`config.mk`:
```
export PLATFORM = ihp-sg13g2
export DESIGN_NAME = if_fetch_stage_flat
export DESIGN_NICKNAME = d
export VERILOG_FILES = /design/src/rtl/pipe_pkg.sv /design/src/rtl/if_fetch_stage_if.sv /design/src/rtl/if_fetch_stage_if2id.sv /design/src/rtl/if_fetch_stage.sv /design/src/flat_wrapper.sv
export SDC_FILE = /design/constraint.sdc
export NUM_CORES = 1
export LEC_CHECK = 0
export CORE_UTILIZATION = 55
export CTS_BUF_LIST = sg13g2_buf_8
export DETAILED_ROUTE_END_ITERATION = 8
export DONT_BUFFER_PORTS = 1
export GPL_ROUTABILITY_DRIVEN = 0
export PLACE_DENSITY = 0.73
export SKIP_LAST_GASP = 1
export SYNTH_ARGS = -nofsm -noshare
export SYNTH_HDL_FRONTEND = slang
export SYNTH_SLANG_ARGS = --single-unit
```
`constraint.sdc`:
```
create_clock -name clk -period 3.95 [get_ports clk]
set_input_delay 0 -clock clk [delete_from_list [all_inputs] [get_ports clk]]
set_output_delay 0 -clock clk [all_outputs]
set_load 0.02 [all_outputs]
```
`src/rtl/pipe_pkg.sv`:
```
// Shared pipeline definitions: bubble encoding, word size and fetch FSM states.
package pipe_pkg;
    localparam logic [31:0] NOP_INSTR_C = 32'h0000_0000;
    localparam logic [31:0] WORD_BYTES  = 32'd4;

    typedef enum logic [1:0] {FETCH, HOLD, DRAIN} fetch_state_e;

    function automatic logic [31:0] next_word(input logic [31:0] a);
        return a + WORD_BYTES;
    endfunction
endpackage

```
`src/rtl/if_fetch_stage_if.sv`:
```
// Instruction-memory request/valid handshake; fetch stage is the master.
interface if_fetch_stage_if;
    logic        imem_req;
    logic [31:0] imem_addr;
    logic [31:0] imem_rdata;
    logic        imem_valid;

    modport master (output imem_req, imem_addr, input imem_rdata, imem_valid);
    modport slave  (input imem_req, imem_addr, output imem_rdata, imem_valid);
endinterface

```
`src/rtl/if_fetch_stage_if2id.sv`:
```
// IF/ID pipeline register: bubble beats load, otherwise contents hold.
module IF2ID
    import pipe_pkg::*;
#(
    parameter logic [31:0] NOP_INSTR = NOP_INSTR_C
) (
    input  logic        clk,
    input  logic        rst,
    input  logic        load,
    input  logic        bubble,
    input  logic [31:0] instr_in,
    input  logic [31:0] next_in,
    output logic [31:0] Instruction,
    output logic [31:0] Next_Address,
    output logic        if_valid
);
    logic [31:0] instr_q, instr_d, next_q, next_d;
    logic        valid_q, valid_d;

    always_comb begin
        instr_d = instr_q;
        next_d  = next_q;
        valid_d = valid_q;
        if (bubble) begin
            instr_d = NOP_INSTR;
            next_d  = 32'h0;
            valid_d = 1'b0;
        end else if (load) begin
            instr_d = instr_in;
            next_d  = next_in;
            valid_d = 1'b1;
        end
    end

    always_ff @(posedge clk) begin
        if (!rst) begin
            instr_q <= NOP_INSTR;
            next_q  <= 32'h0;
            valid_q <= 1'b0;
        end else begin
            instr_q <= instr_d;
            next_q  <= next_d;
            valid_q <= valid_d;
        end
    end

    assign Instruction  = instr_q;
    assign Next_Address = next_q;
    assign if_valid     = valid_q;
endmodule

```
`src/rtl/if_fetch_stage.sv`:
```
// Instruction fetch: PC, single-outstanding imem handshake, IF/ID register.
// Define IF_MISALIGN_CHK_EN to align redirect targets and flag misaligned ones.
module if_fetch_stage
    import pipe_pkg::*;
#(
    parameter logic [31:0] RESET_PC  = 32'h0000_0000,
    parameter logic [31:0] NOP_INSTR = NOP_INSTR_C
) (
    input  logic                     clk,
    input  logic                     rst,
    input  logic                     PCWrite,
    input  logic                     freeze,
    input  logic                     PCSrc,
    input  logic [31:0]              Branch_Address,
    input  logic                     flush,
    if_fetch_stage_if.master         imem,
    output logic [31:0]              Instruction,
    output logic [31:0]              Next_Address,
    output logic                     if_valid,
    output logic                     fetch_err
);
    fetch_state_e state_q, state_d;
    logic [31:0]  pc_q, pc_d, req_addr_q, req_addr_d, hold_buf_q, hold_buf_d;
    logic [31:0]  tgt, seq_addr, ifid_instr, ifid_next;
    logic         stall, ifid_load, ifid_bubble;

    assign stall    = freeze | ~PCWrite;
    assign seq_addr = next_word(req_addr_q);

`ifdef IF_MISALIGN_CHK_EN
    logic err_q, err_d;
    assign tgt       = {Branch_Address[31:2], 2'b00};
    assign fetch_err = err_q;
    assign err_d     = err_q | (PCSrc & (|Branch_Address[1:0]));
`else
    assign tgt       = Branch_Address;
    assign fetch_err = 1'b0;
`endif

    always_comb begin
        state_d     = state_q;
        pc_d        = pc_q;
        req_addr_d  = req_addr_q;
        hold_buf_d  = hold_buf_q;
        ifid_load   = 1'b0;
        ifid_bubble = 1'b0;
        if (PCSrc) begin
            pc_d        = tgt;
            ifid_bubble = 1'b1;
            case (state_q)
                FETCH: begin
                    // A pending request must finish before the target can be issued.
                    if (imem.imem_valid) req_addr_d = tgt;
                    else                 state_d    = DRAIN;
                end
                HOLD: begin
                    req_addr_d = tgt;
                    state_d    = FETCH;
                end
                default: ;
            endcase
        end else begin
            case (state_q)
                FETCH: begin
                    if (imem.imem_valid) begin
                        pc_d = seq_addr;
                        if (stall | flush) begin
                            hold_buf_d  = imem.imem_rdata;
                            ifid_bubble = flush;
                            state_d     = HOLD;
                        end else begin
                            ifid_load  = 1'b1;
                            req_addr_d = seq_addr;
                        end
                    end else if (flush | ~stall) begin
                        ifid_bubble = 1'b1;
                    end
                end
                HOLD: begin
                    if (flush) begin
                        ifid_bubble = 1'b1;
                    end else if (!stall) begin
                        ifid_load  = 1'b1;
                        req_addr_d = pc_q;
                        state_d    = FETCH;
                    end
                end
                default: begin
                    ifid_bubble = 1'b1;
                    if (imem.imem_valid) begin
                        req_addr_d = pc_q;
                        state_d    = FETCH;
                    end
                end
            endcase
        end
    end

    always_ff @(posedge clk) begin
        if (!rst) begin
            state_q    <= FETCH;
            pc_q       <= RESET_PC;
            req_addr_q <= RESET_PC;
            hold_buf_q <= 32'h0;
`ifdef IF_MISALIGN_CHK_EN
            err_q      <= 1'b0;
`endif
        end else begin
            state_q    <= state_d;
            pc_q       <= pc_d;
            req_addr_q <= req_addr_d;
            hold_buf_q <= hold_buf_d;
`ifdef IF_MISALIGN_CHK_EN
            err_q      <= err_d;
`endif
        end
    end

    assign imem.imem_req  = ((state_q == FETCH) | (state_q == DRAIN)) & rst;
    assign imem.imem_addr = req_addr_q;

    // In HOLD pc already points past the buffered word.
    assign ifid_instr = (state_q == HOLD) ? hold_buf_q : imem.imem_rdata;
    assign ifid_next  = (state_q == HOLD) ? pc_q : seq_addr;

    IF2ID #(.NOP_INSTR(NOP_INSTR)) u_if2id (
        .clk          (clk),
        .rst          (rst),
        .load         (ifid_load),
        .bubble       (ifid_bubble),
        .instr_in     (ifid_instr),
        .next_in      (ifid_next),
        .Instruction  (Instruction),
        .Next_Address (Next_Address),
        .if_valid     (if_valid)
    );
endmodule

```
`src/flat_wrapper.sv`:
```
// flat-port wrapper written by rule: the top's interface ports become plain ports
module if_fetch_stage_flat import pipe_pkg::*;
#(
    parameter logic [31:0] RESET_PC  = 32'h0000_0000,
    parameter logic [31:0] NOP_INSTR = NOP_INSTR_C
)
  (clk, rst, PCWrite, freeze, PCSrc, Branch_Address, flush, Instruction, Next_Address, if_valid, fetch_err, imem_imem_req, imem_imem_addr, imem_imem_rdata, imem_imem_valid);
  if_fetch_stage_if imem_i ();
  input  logic clk;
  input  logic rst;
  input  logic PCWrite;
  input  logic freeze;
  input  logic PCSrc;
  input  logic [31:0] Branch_Address;
  input  logic flush;
  output logic [31:0] Instruction;
  output logic [31:0] Next_Address;
  output logic if_valid;
  output logic fetch_err;
  output wire logic [$bits(imem_i.imem_req)-1:0] imem_imem_req;
  output wire logic [$bits(imem_i.imem_addr)-1:0] imem_imem_addr;
  input wire logic [$bits(imem_i.imem_rdata)-1:0] imem_imem_rdata;
  input wire logic [$bits(imem_i.imem_valid)-1:0] imem_imem_valid;
  assign imem_imem_req = imem_i.imem_req;
  assign imem_imem_addr = imem_i.imem_addr;
  assign imem_i.imem_rdata = imem_imem_rdata;
  assign imem_i.imem_valid = imem_imem_valid;
  if_fetch_stage #(.RESET_PC(RESET_PC), .NOP_INSTR(NOP_INSTR)) u_core (.clk(clk), .rst(rst), .PCWrite(PCWrite), .freeze(freeze), .PCSrc(PCSrc), .Branch_Address(Branch_Address), .flush(flush), .imem(imem_i), .Instruction(Instruction), .Next_Address(Next_Address), .if_valid(if_valid), .fetch_err(fetch_err));
endmodule
```
`ihp-sg13g2_excerpts/config.mk`:
```
# From ihp-sg13g2/config.mk (excerpt)
# The design's config.mk overrides what is set with ?=.
export DONT_USE_CELLS += \
sg13g2_lgcp_1 \
sg13g2_sighold \
sg13g2_slgcp_1 \
sg13g2_dfrbp_2
export CORE_MARGIN ?= 17.5
export PLACE_DENSITY ?= 0.65
export MIN_ROUTING_LAYER    ?= Metal2
export MAX_ROUTING_LAYER    ?= Metal5
```
`ihp-sg13g2_excerpts/tech.lef`:
```
# From ihp-sg13g2/lef/sg13g2_tech.lef (excerpt)
LAYER Metal2
  TYPE ROUTING ;
  DIRECTION VERTICAL ;
  PITCH 0.48 ;
  WIDTH 0.20 ;
END Metal2
LAYER Metal3
  TYPE ROUTING ;
  DIRECTION HORIZONTAL ;
  PITCH 0.42 ;
  WIDTH 0.20 ;
END Metal3
LAYER Metal4
  TYPE ROUTING ;
  DIRECTION VERTICAL ;
  PITCH 0.48 ;
  WIDTH 0.20 ;
END Metal4
LAYER Metal5
  TYPE ROUTING ;
  DIRECTION HORIZONTAL ;
  PITCH 0.42 ;
  WIDTH 0.20 ;
END Metal5
# From ihp-sg13g2/lef/sg13g2_stdcell.lef (excerpt)
SITE CoreSite
  CLASS CORE ;
  SIZE 0.48 BY 3.78 ;
END CoreSite
```
`ihp-sg13g2_excerpts/setRC.tcl`:
```
# From ihp-sg13g2/setRC.tcl (excerpt)
# kohm/um and pF/um, for estimates until the routed wires are extracted.
set_layer_rc -layer Metal2 -resistance 2.53519E-03 -capacitance 1.69121E-04
set_layer_rc -layer Metal3 -resistance 1.54329E-03 -capacitance 1.82832E-04
set_layer_rc -layer Metal4 -resistance 6.31424E-04 -capacitance 1.66454E-04
set_layer_rc -layer Metal5 -resistance 6.84051E-04 -capacitance 8.57431E-05
set_wire_rc -signal -resistance 2.07259E-03 -capacitance 1.73072E-04
set_wire_rc -clock -resistance 2.48603E-03 -capacitance 1.44812E-04
```
`ihp-sg13g2_excerpts/cells.lib`:
```
/* An excerpt, not the whole library; the values are those that the flow read. It holds, for a
   selection of cell families, the type with the most total area after synthesis (run 1). It also
   covers part of the worst setup path after layout (run 1). Delay tables are given for some arcs of
   that path, cut to the rows and columns near its slews and loads. Of an arc's conditions, only
   those that set its delay on the path are kept. Further tables are examples, with their first few
   index points only. Everything else is left out. */
/* ihp-sg13g2/lib/sg13g2_stdcell_typ_1p20V_25C.lib */
library (sg13g2_stdcell_typ_1p20V_25C) {
  delay_model : table_lookup;
  capacitive_load_unit (1,pf);
  leakage_power_unit : "1pW";
  time_unit : "1ns";
  voltage_unit : "1V";
  nom_temperature : 25;
  nom_voltage : 1.2;
  operating_conditions (sg13g2_stdcell_typ_1p20V_25C) {
    process : 1;
    temperature : 25;
    voltage : 1.2;
  }
  power_lut_template (POWER_7x7ds1) {
    variable_1 : input_transition_time;
    variable_2 : total_output_net_capacitance;
  }
  lu_table_template (TIMING_DELAY_7x7ds1) {
    variable_1 : input_net_transition;
    variable_2 : total_output_net_capacitance;
  }
  power_lut_template (passive_POWER_7x1ds1) {
    variable_1 : input_transition_time;
  }
  cell (sg13g2_a21oi_1) {
    area : 9.072;
    cell_leakage_power : 114.477;
    pin (Y) {
      direction : "output";
      function : "!((A1*A2)+B1)";
      timing () {
        related_pin : "A2";
        timing_sense : negative_unate;
        timing_type : combinational;
        cell_fall (TIMING_DELAY_7x7ds1) {
          index_1 ("0.0186, 0.0966, 0.174");
          index_2 ("0.001, 0.0234, 0.039");
          values ( \
            "0.0437264, 0.138243, 0.202253", \
            "0.0725252, 0.175583, 0.240124", \
            "0.0914559, 0.207923, 0.275062" \
          );
        }
      }
      internal_power () {
        related_pin : "B1";
        rise_power (POWER_7x7ds1) {
          index_1 ("0.0186, 0.0966, 0.174");
          index_2 ("0.001, 0.0234");
          values ( \
            "0.00220478, 0.00264468", \
            "0.00214634, 0.00240001", \
            "0.00229774, 0.00232475" \
          );
        }
      }
    }
    pin (A1) {
      direction : "input";
      capacitance : 0.00301392;
    }
    pin (A2) {
      direction : "input";
      capacitance : 0.00304949;
    }
    pin (B1) {
      direction : "input";
      capacitance : 0.00287829;
    }
  }
  cell (sg13g2_dfrbpq_1) {
    area : 48.9888;
    cell_leakage_power : 510.516;
    pin (Q) {
      direction : "output";
      function : "IQ";
      timing () {
        related_pin : "CLK";
        timing_sense : non_unate;
        timing_type : rising_edge;
        cell_rise (TIMING_DELAY_7x7ds1) {
          index_1 ("0.0186, 0.0966, 0.174");
          index_2 ("0.0234, 0.039, 0.0648");
          values ( \
            "0.221556, 0.264872, 0.336742", \
            "0.259702, 0.303134, 0.374646", \
            "0.28525, 0.328671, 0.400172" \
          );
        }
      }
    }
    pin (CLK) {
      direction : "input";
      capacitance : 0.00276968;
      internal_power () {
        rise_power (passive_POWER_7x1ds1) {
          index_1 ("0.0186, 0.0966, 0.174");
          values ( \
            "0.0110468, 0.0106605, 0.0106869" \
          );
        }
      }
    }
    pin (D) {
      direction : "input";
      capacitance : 0.00141962;
    }
    pin (RESET_B) {
      direction : "input";
      capacitance : 0.00508666;
    }
    ff (IQ,IQN) {
      clear : "RESET_B'";
      clocked_on : "CLK";
      next_state : "D";
    }
  }
  cell (sg13g2_dlygate4sd3_1) {
    area : 16.3296;
    pin (X) {
      direction : "output";
      function : "A";
      timing () {
        related_pin : "A";
        timing_sense : positive_unate;
        timing_type : combinational;
        cell_fall (TIMING_DELAY_7x7ds1) {
          index_1 ("0.0186, 0.0966");
          index_2 ("0.001, 0.0234, 0.039");
          values ( \
            "0.35893, 0.437052, 0.476526", \
            "0.402075, 0.480173, 0.51913" \
          );
        }
      }
    }
    pin (A) {
      direction : "input";
      capacitance : 0.00150175;
    }
  }
  cell (sg13g2_nand2_1) {
    area : 7.2576;
    cell_leakage_power : 81.2456;
    pin (Y) {
      direction : "output";
      function : "!(A*B)";
    }
    pin (A) {
      direction : "input";
      capacitance : 0.00288593;
    }
    pin (B) {
      direction : "input";
      capacitance : 0.00297812;
    }
  }
  cell (sg13g2_nand4_1) {
    area : 10.8864;
    pin (Y) {
      direction : "output";
      function : "!(A*B*C*D)";
      timing () {
        related_pin : "B";
        timing_sense : negative_unate;
        timing_type : combinational;
        cell_fall (TIMING_DELAY_7x7ds1) {
          index_1 ("0.0966, 0.174, 0.3294");
          index_2 ("0.001, 0.0234, 0.039, 0.0648");
          values ( \
            "0.0971045, 0.281225, 0.404159, 0.607289", \
            "0.115536, 0.311595, 0.435433, 0.638403", \
            "0.142168, 0.366828, 0.495835, 0.701153" \
          );
        }
      }
    }
    pin (A) {
      direction : "input";
      capacitance : 0.00287103;
    }
    pin (B) {
      direction : "input";
      capacitance : 0.00301034;
    }
    pin (C) {
      direction : "input";
      capacitance : 0.00302907;
    }
    pin (D) {
      direction : "input";
      capacitance : 0.00299934;
    }
  }
  cell (sg13g2_nor4_2) {
    area : 21.7728;
    pin (Y) {
      direction : "output";
      function : "!(A+B+C+D)";
      timing () {
        related_pin : "B";
        timing_sense : negative_unate;
        timing_type : combinational;
        cell_rise (TIMING_DELAY_7x7ds1) {
          index_1 ("0.3294, 0.6408");
          index_2 ("0.001, 0.0468");
          values ( \
            "0.171035, 0.469407", \
            "0.198486, 0.541047" \
          );
        }
      }
    }
    pin (A) {
      direction : "input";
      capacitance : 0.00575888;
    }
    pin (B) {
      direction : "input";
      capacitance : 0.00571716;
    }
    pin (C) {
      direction : "input";
      capacitance : 0.00567206;
    }
    pin (D) {
      direction : "input";
      capacitance : 0.00553397;
    }
  }
  cell (sg13g2_o21ai_1) {
    area : 9.072;
    cell_leakage_power : 126.64;
    pin (Y) {
      direction : "output";
      function : "!((A1+A2)*B1)";
      timing () {
        related_pin : "A2";
        timing_sense : negative_unate;
        timing_type : combinational;
        cell_rise (TIMING_DELAY_7x7ds1) {
          index_1 ("0.0186, 0.0966");
          index_2 ("0.001, 0.0234");
          values ( \
            "0.0584838, 0.216364", \
            "0.0878974, 0.251992" \
          );
        }
      }
    }
    pin (A1) {
      direction : "input";
      capacitance : 0.00337155;
    }
    pin (A2) {
      direction : "input";
      capacitance : 0.0033406;
    }
    pin (B1) {
      direction : "input";
      capacitance : 0.00320963;
    }
  }
  cell (sg13g2_xnor2_1) {
    area : 14.5152;
    pin (Y) {
      direction : "output";
      function : "!(A^B)";
      timing () {
        related_pin : "B";
        timing_sense : positive_unate;
        timing_type : combinational;
        when : "A";
        cell_fall (TIMING_DELAY_7x7ds1) {
          index_1 ("0.0966, 0.174, 0.3294");
          index_2 ("0.001, 0.0234");
          values ( \
            "0.103958, 0.197621", \
            "0.124748, 0.219568", \
            "0.154555, 0.252014" \
          );
        }
      }
    }
    pin (A) {
      direction : "input";
      capacitance : 0.00562179;
    }
    pin (B) {
      direction : "input";
      capacitance : 0.00508831;
    }
  }
}
```
# Use of the excerpt's cells after synthesis (run 1)
# synth_cells_by_type
cell	count	total_area_um2
dfrbpq_1	163	7985.2
a21oi_1	155	1406.2
o21ai_1	149	1351.7
nand2_1	183	1328.1
xnor2_1	16	232.2
nand4_1	12	130.6
nor4_2	5	108.9
types not in the excerpt (28)	422	4104.9
total	1105	16647.8

# Cell delays on the worst setup path of the routed design (run 1)
# With extracted wires. A load is pins plus wire; the timer also models wire resistance, so a delay can differ from the table's value at that load.
# layout_path_start
path_type	flip-flop to flip-flop
launch_clock_arrival_ns	0.3088
# layout_arcs
cell	pins	edges	wire_delay_in_ns	in_slew_ns	load_pF	arc_delay_ns
dfrbpq_1	CLK -> Q	rise -> rise	0.0000	0.0268	0.0502	0.2995
nand4_1	B -> Y	rise -> fall	0.0005	0.2077	0.0495	0.5306
nor4_2	B -> Y	fall -> rise	0.0017	0.5579	0.0193	0.3231
nand4_1	B -> Y	rise -> fall	0.0003	0.2551	0.0194	0.3024
xnor2_1	B -> Y	fall -> fall	0.0003	0.2714	0.0083	0.1748
o21ai_1	A2 -> Y	fall -> rise	0.0001	0.0847	0.0047	0.1106
a21oi_1	A2 -> Y	rise -> fall	0.0000	0.0926	0.0042	0.0858
dlygate4sd3_1	A -> X	fall -> fall	0.0000	0.0537	0.0033	0.3863
# layout_capture
arrival_ns	2.5249
required_ns	4.1392
slack_ns	1.6143

==> metrics.yaml, run 1 <==
status: "finished, violations left"
failed_checks: "hold timing, fanout limit"
power_switching_mw: 0.7743
finalClockSkew_ns: 0.009469
period_minus_slack_ns: 2.336
setup_viol: 0
crit_type: "reg -> reg"
first_iter_violations: 565
combinationalPowerShare_pct: 8.3
fin_tns_setup_ns: 0
layout_setup_ws_ns: 1.614
avgSynthCellArea_sq_um: 15.07
dp_hpwl_um: 30050
grt_pass1_vias: 8628
cts_setup_buffers: 0
drv_fanout: 1
ys_seq_area_share_pct: 47.97
drc_errors: 0
intPower_mw: 3.354
syn_to_final_growth_pct: 21.85
cts_max_level: 5
drtPass1Iterations: 4
cts_made_buffers: 49
ys.flop_type: "dfrbpq_1"
fmax_mhz: 428.1
die_h_um: 209.0
timing.rr.start: "u_core.imem.imem_addr[3]$_SDFFE_PN0P_"
synth_cell_types: 35
synth_area_leaders: "dfrbpq_1, a21oi_1, o21ai_1"
synth_commonest_cells: "nand2_1, dfrbpq_1, a21oi_1"
die_w_um: 209.0
path_clk_slew_ns: 0.03
initial_utilization_pct: 56.49
vdd_drop_max_uv: 2767
hp-class: "in -> reg"
relSlewSlack_pct: 77.75
rsz0062_at_grt: "no"
synth-seq-cells: 163
synth_top_area_share_pct: 47.97
path_max_fanout: 8
pwr-share-seq_pct: 57.4
worst_slew_pin_slew_ns: 0.5579
well_tap_count: 0
pwr-share-clk_pct: 34.3
finalPower_mw: 4.129
cts_resized: 0
die_area_sq_mm: 0.04367
cts_tree: "done"
clock_latency_ns: 0.31
antenna_found_initial: 0
postRouteAntennaNets: 0
wl_per_cell_um: 29.72
p_leak_nw: 688.1
r2r_end: "u_core.pc_q[31]$_SDFFE_PN0P_"
r2r_cells: 7
finalHoldViolations: 3
overflow: 0
holdWs_ns: -0.02562
synthCells: 1105
holdPathStages: 3
cp.arrival_ns: 2.52
io_buffers: 0
ios: 170
vias: 8823
pre_cts_slack_ns: 1.954
cap_violations: 0
vias_per_cell: 6.253
finalCritPeriodShare_pct: 59.13
final_nets: 1481
yosysMostFrequentCell: "nand2_1"
grt_usage_pct: 12.42
antenna_cells: 0
critPathLaunchType: "flip-flop"
worstHoldEndpoint: "u_core.pc_q[4]$_SDFFE_PN0P_"
netSwitchingFraction_pct: 18.75
core-area_sq_mm: 0.02947
worst_ep_required_time_ns: 4.14
grt_max_degree: 43
fillCellCount: 1448
cts_buffer_depth: 3
cp-end-kind: "flip-flop"
r2r_setup_slack_ns: 1.61
wl_um: 41930
ys_warn_count: 1
final_layout_size_suffix_gt1_share_pct: 4.181
clock-sinks: 163
clockRootBuffer: "buf_8"
rows: 45
syn_area_sq_mm: 0.01665
drv_slew: 0
hp-start: "PCSrc"
synth_top_cell_by_area: "dfrbpq_1"
power.density_mw_per_mm2: 203.5
cts_hold_buf: 99
grt_pass1_wl_um: 62730
-- placed cells by master (no fill, tap or decap), types with 30 or more instances in the layout --
| cell | netlist | routed |
|---|---|---|
| dfrbpq_1 | 163 | 163 |
| nor2_1 | 97 | 97 |
| nand3_1 | 38 | 38 |
| buf_8 | 12 | 49 |
| and2_1 | 30 | 30 |
| o21ai_1 | 149 | 149 |
| tiehi | 1 | 163 |
| buf_1 | 76 | 101 |
| a21oi_1 | 155 | 155 |
| nand2_1 | 183 | 183 |
| dlygate4sd3_1 | 0 | 99 |
-- how the worst max path moves through the flow --
stage | slack [ns] | cells after the start | end | start
finish | 1.61 | 7 | u_core.pc_q[31]$_SDFFE_PN0P_ | u_core.imem.imem_addr[3]$_SDFFE_PN0P_
global route | 1.47 | 7 | u_core.pc_q[31]$_SDFFE_PN0P_ | u_core.imem.imem_addr[3]$_SDFFE_PN0P_
CTS | 1.65 | 7 | u_core.pc_q[31]$_SDFFE_PN0P_ | u_core.imem.imem_addr[3]$_SDFFE_PN0P_
detailed placement | 1.95 | 6 | u_core.pc_q[21]$_SDFFE_PN0P_ | u_core.imem.imem_addr[3]$_SDFFE_PN0P_
global placement | 2.02 | 6 | u_core.pc_q[21]$_SDFFE_PN0P_ | u_core.imem.imem_addr[3]$_SDFFE_PN0P_
floorplan | 2.55 | 8 | u_core.pc_q[31]$_SDFFE_PN0P_ | u_core.imem.imem_addr[3]$_SDFFE_PN0P_
-- worst max-delay path, cell delays in order, from the launching register on --
cell and delay [ns]:
dfrbpq_1 0.30, nand4_1 0.53, nor4_2 0.32, nand4_1 0.30, xnor2_1 0.17, o21ai_1 0.11
a21oi_1 0.09, dlygate4sd3_1 0.39
-- area by class of cell --
cell class / count / area, sq um / share of cell area (%)
clock buffer: 49 / 1156 / 5.697
clock inverter: 3 / 16.33 / 0.08049
inverter: 13 / 76.20 / 0.3756
multi-input combinational: 819 / 7513 / 37.04
sequential: 163 / 7985 / 39.36
tie: 164 / 1190 / 5.867
timing repair buffer: 200 / 2350 / 11.58
-- power by group through the flow --
stage               registers [mW]  logic, mW  clock network, mW
global route                  2.38      0.374               1.49
finish                        2.37      0.342               1.42
CTS                           2.37      0.329               1.42
global placement              2.39      0.249                  0
floorplan                     2.37      0.220                  0
detailed placement            2.39      0.253                  0
-- cell families (layout without fill, tap and decap cells) --
family,Yosys count,after routing,share of synthesized area (%)
AND/OR/NAND/NOR,421,421,21.08
AO/OA/AOI/OAI,364,364,20.97
flip-flops,163,163,47.97
buffers and inverters,121,265,6.823
XOR/XNOR,29,29,2.529
multiplexers,5,5,0.5449
other,2,164,0.08719
-- state kept, by name, indices dropped and copies added, names as in the netlist --
name	count
u_core.u_if2id.Instruction	32
u_core.u_if2id.Next_Address	32
u_core.imem.imem_addr	32
u_core.state_q	2
u_core.u_if2id.if_valid	1
u_core.hold_buf_q	32
u_core.pc_q	32
-- metrics by stage --
stage / area [sq um] / utilization (%) / std cells
finish: 20290 / 68.83 / 1411
global route: 20290 / 68.83 / 1411
CTS: 20240 / 68.66 / 1404
detailed placement: 17450 / 59.19 / 1253
global placement: 17450 / 59.19 / 1253
floorplan: 17820 / - / 1267
-- layer usage --
metal,track usage [%],vias up,routed length (um)
Metal5,0.1025,-,161
Metal4,0.2810,12,1881
Metal3,20.88,311,19730
Metal2,29.25,4117,20160
Metal1,-,4383,-
Note: power is estimated with default switching activity, not from simulation.
==> inputs of run 2 (changes only) <==
--- a/config.mk
+++ b/config.mk
@@ -5,6 +5,7 @@
 export SDC_FILE = /design/constraint.sdc
 export NUM_CORES = 1
 export LEC_CHECK = 0
+export ABC_AREA = 1
 export CORE_UTILIZATION = 55
 export CTS_BUF_LIST = sg13g2_buf_8
 export DETAILED_ROUTE_END_ITERATION = 8
==> constraint.sdc (replaced) <==
create_clock -name clk -period 2.2 [get_ports clk]
set_input_delay 0 -clock clk [delete_from_list [all_inputs] [get_ports clk]]
set_output_delay 0 -clock clk [all_outputs]
set_load 0.02 [all_outputs]
==> run 2 against run 1 <==
- the run ends with hold timing, fanout limit, setup timing unresolved
- synthesized cell count decreased by 11%
- final cell count decreased by 3.1%
- sequential power increased by 86%
- power increased by 90%
- core utilization increased by 5.0 points
- die area decreased by 7.0%
- hold slack got worse by 0.0022 ns
- synthesized area decreased by 8.4%
- via count decreased by 7.1%
- largest cell class unchanged
- largest power group unchanged
==> metrics.yaml, run 2 <==
netSwitchingFraction_pct: 20.01  # +1.3 points
clockRootBuffer: "buf_8"
die_w_um: 201.5  # -3.6%
finalCritPeriodShare_pct: 105.9  # +47 points
dp_hpwl_um: 25710  # -14%
syn_area_sq_mm: 0.01525  # -8.4%
cts_tree: "done"
critPathLaunchType: "flip-flop"
die_area_sq_mm: 0.04061  # -7.0%
synth_top_area_share_pct: 52.36  # +4.4 points
period_minus_slack_ns: 2.330  # -0.005929 ns
synth_area_leaders: "dfrbpq_1, a21oi_1, o21ai_1"
io_buffers: 0  # unchanged
wl_um: 36950  # -12%
ys_warn_count: 1  # unchanged
combinationalPowerShare_pct: 11.5  # +3.2 points
core-area_sq_mm: 0.02699  # -8.4%
synth_cell_types: 29  # -17%
synth_top_cell_by_area: "dfrbpq_1"
final_common_cell: "a21oi_1"
pre_cts_slack_ns: -0.07528  # -2.029 ns
ys.flop_type: "dfrbpq_1"
drc_errors: 0  # unchanged
finalClockSkew_ns: 0.01066  # +0.001194 ns
rsz0062_at_grt: "yes"
fin_tns_setup_ns: -1.255  # -1.255 ns
fmax_mhz: 429.2  # +0.25%
cap_violations: 0  # unchanged
grt_usage_pct: 11.85  # -0.57 points
syn_to_final_growth_pct: 30.63
cts_made_buffers: 49  # unchanged
final_nets: 1436  # -3.0%
yosysMostFrequentCell: "a21oi_1"
clock-sinks: 163  # unchanged
grt_max_degree: 60  # +40%
drt-metal2-wl_um: 19210  # -4.7%
vias: 8198  # -7.1%
rows: 43  # -4.4%
relSlewSlack_pct: 88.73  # +11 points
wl_per_cell_um: 27.03  # -9.0%
vdd_drop_max_uv: 5836  # +110%
pwr-share-clk_pct: 32.3  # -2.0 points
p_leak_nw: 568.8  # -17%
first_iter_violations: 586  # +3.7%
worst_ep_required_time_ns: 2.36  # -1.78 ns
pwr-share-seq_pct: 56.1  # -1.3 points
synth_commonest_cells: "a21oi_1, dfrbpq_1, o21ai_1"
drv_fanout: 1  # unchanged
avgSynthCellArea_sq_um: 15.58  # +3.4%
status: "finished, violations left"
fillCellCount: 1225  # -15%
power_switching_mw: 1.573  # +100%
worst_slew_pin_slew_ns: 0.2826  # -0.2752 ns
cp.arrival_ns: 2.49  # -0.03 ns
power.density_mw_per_mm2: 394.6  # +94%
intPower_mw: 6.288  # +87%
initial_utilization_pct: 56.50  # about the same
final_layout_size_suffix_gt1_share_pct: 7.169  # +3.0 points
dr_wl_metal3_um: 16120  # -18%
postRouteAntennaNets: 0  # unchanged
ys_seq_area_share_pct: 52.36  # +4.4 points
antenna_cells: 0  # unchanged
crit_type: "reg -> reg"
antenna_found_initial: 0  # unchanged
synth-seq-cells: 163  # unchanged
setup_viol: 20  # +20
hp-class: "in -> reg"
synthCells: 979  # -11%
layout_setup_ws_ns: -0.1298  # -1.744 ns
cp-end-kind: "flip-flop"
overflow: 0  # unchanged
finalHoldViolations: 3  # unchanged
grt_pass1_vias: 8057  # -6.6%
holdWs_ns: -0.02787  # -0.002245 ns
path_max_fanout: 3  # -5
vias_per_cell: 5.997  # -4.1%
cts_max_level: 5  # unchanged
clock_latency_ns: 0.31  # about the same
failed_checks: "hold timing, fanout limit, setup timing"
drv_slew: 0  # unchanged
ios: 170  # unchanged
path_clk_slew_ns: 0.03  # about the same
die_h_um: 201.5  # -3.6%
drtPass1Iterations: 5  # +1
wl_metal4_um: 1541  # -18%
cts_buffer_depth: 3  # unchanged
grt_pass1_wl_um: 55590  # -11%
well_tap_count: 0  # unchanged
final_cell_mix: "a21oi_1, tiehi, dfrbpq_1"
-- run 2: worst paths after layout --
kind	slack, ns	endpoint	cells past startpoint	startpoint
hold / removal	-0.03	u_core.imem.imem_addr[23]$_SDFFE_PN0P_	2	PCSrc
hold reg to reg	0.29	u_core.hold_buf_q[10]$_SDFFE_PN0P_	2	u_core.hold_buf_q[10]$_SDFFE_PN0P_
setup reg to reg	-0.13	u_core.imem.imem_addr[27]$_SDFFE_PN0P_	17	u_core.imem.imem_addr[4]$_SDFFE_PN0P_
setup / recovery	-0.13	u_core.imem.imem_addr[27]$_SDFFE_PN0P_	17	u_core.imem.imem_addr[4]$_SDFFE_PN0P_
-- run 2: power groups by stage --
stage | sequential, mW | clock, mW | combinational, mW
2_1_floorplan | 4.42 | 0 | 0.490
3_3_place_gp | 4.44 | 0 | 0.628
3_5_place_dp | 4.44 | 0 | 0.641
4_1_cts | 4.41 | 2.55 | 0.864
5_1_grt | 4.43 | 2.69 | 0.993
6_report | 4.41 | 2.54 | 0.904
-- run 2: logic make-up (layout without fill, tap and decap cells) --
| logic type | Yosys count | count (layout) | share of synthesized area (%) |
|---|---|---|---|
| xor+xnor | 20 | 20 | 1.903 |
| buf+inv | 179 | 405 | 7.994 |
| flops | 163 | 163 | 52.36 |
| other cells | 2 | 164 | 0.09517 |
| mux | 1 | 1 | 0.1190 |
| compound gates | 423 | 423 | 27.51 |
| simple gates | 191 | 191 | 10.02 |
-- run 2: timing repair --
item	in CTS	in global routing
endpoints found under the setup margin	16	26
gates resized for setup	0	23
pin swaps	4	7
setup buffers	7	8
hold endpoints to repair	133	0
hold buffers	114	0
-- run 2: metrics by stage --
step | cells | instance area, sq um | power [mW] | util [%]
CTS | 1350 | 19720 | 7.828 | 73.05
global placement | 1176 | 16630 | 5.067 | 61.59
finish | 1367 | 19920 | 7.862 | 73.81
detailed placement | 1176 | 16630 | 5.085 | 61.59
global route | 1367 | 19920 | 8.107 | 73.81
floorplan | 1141 | 16430 | 4.909 | -
-- run 2: metal layers --
metal / global-route usage [%] / vias to the layer above / part of all wire [%]
Metal3: 18.61 / 268 / 44
Metal2: 29.88 / 3780 / 52
Metal1: - / 4141 / -
Metal4: 0.05515 / 9 / 4.2
Metal5: 0 / - / 0.23
-- run 2: critical path: stages, from the launching register on --
cell and delay, ns:
dfrbpq_1 0.18, nand3_1 0.15, nor3_2 0.12, nand4_1 0.17, nor3_2 0.13, nand4_1 0.17, nor3_2 0.14, nand4_1 0.11
buf_2 0.11, nor3_2 0.11, buf_1 0.10, nand3_1 0.09, inv_1 0.08, nand3_1 0.12, xnor2_1 0.13, buf_2 0.12
nand2_2 0.05, a221oi_1 0.12
-- run 2: final cells by class --
type	instances	area (sq um)	share of cell area, %
clock inverter	4	21.77	0.1093
tie	164	1190	5.974
inverter	93	509.8	2.559
multi-input combinational	635	6102	30.63
clock buffer	49	1156	5.801
timing repair buffer	259	2956	14.83
sequential	163	7989	40.10
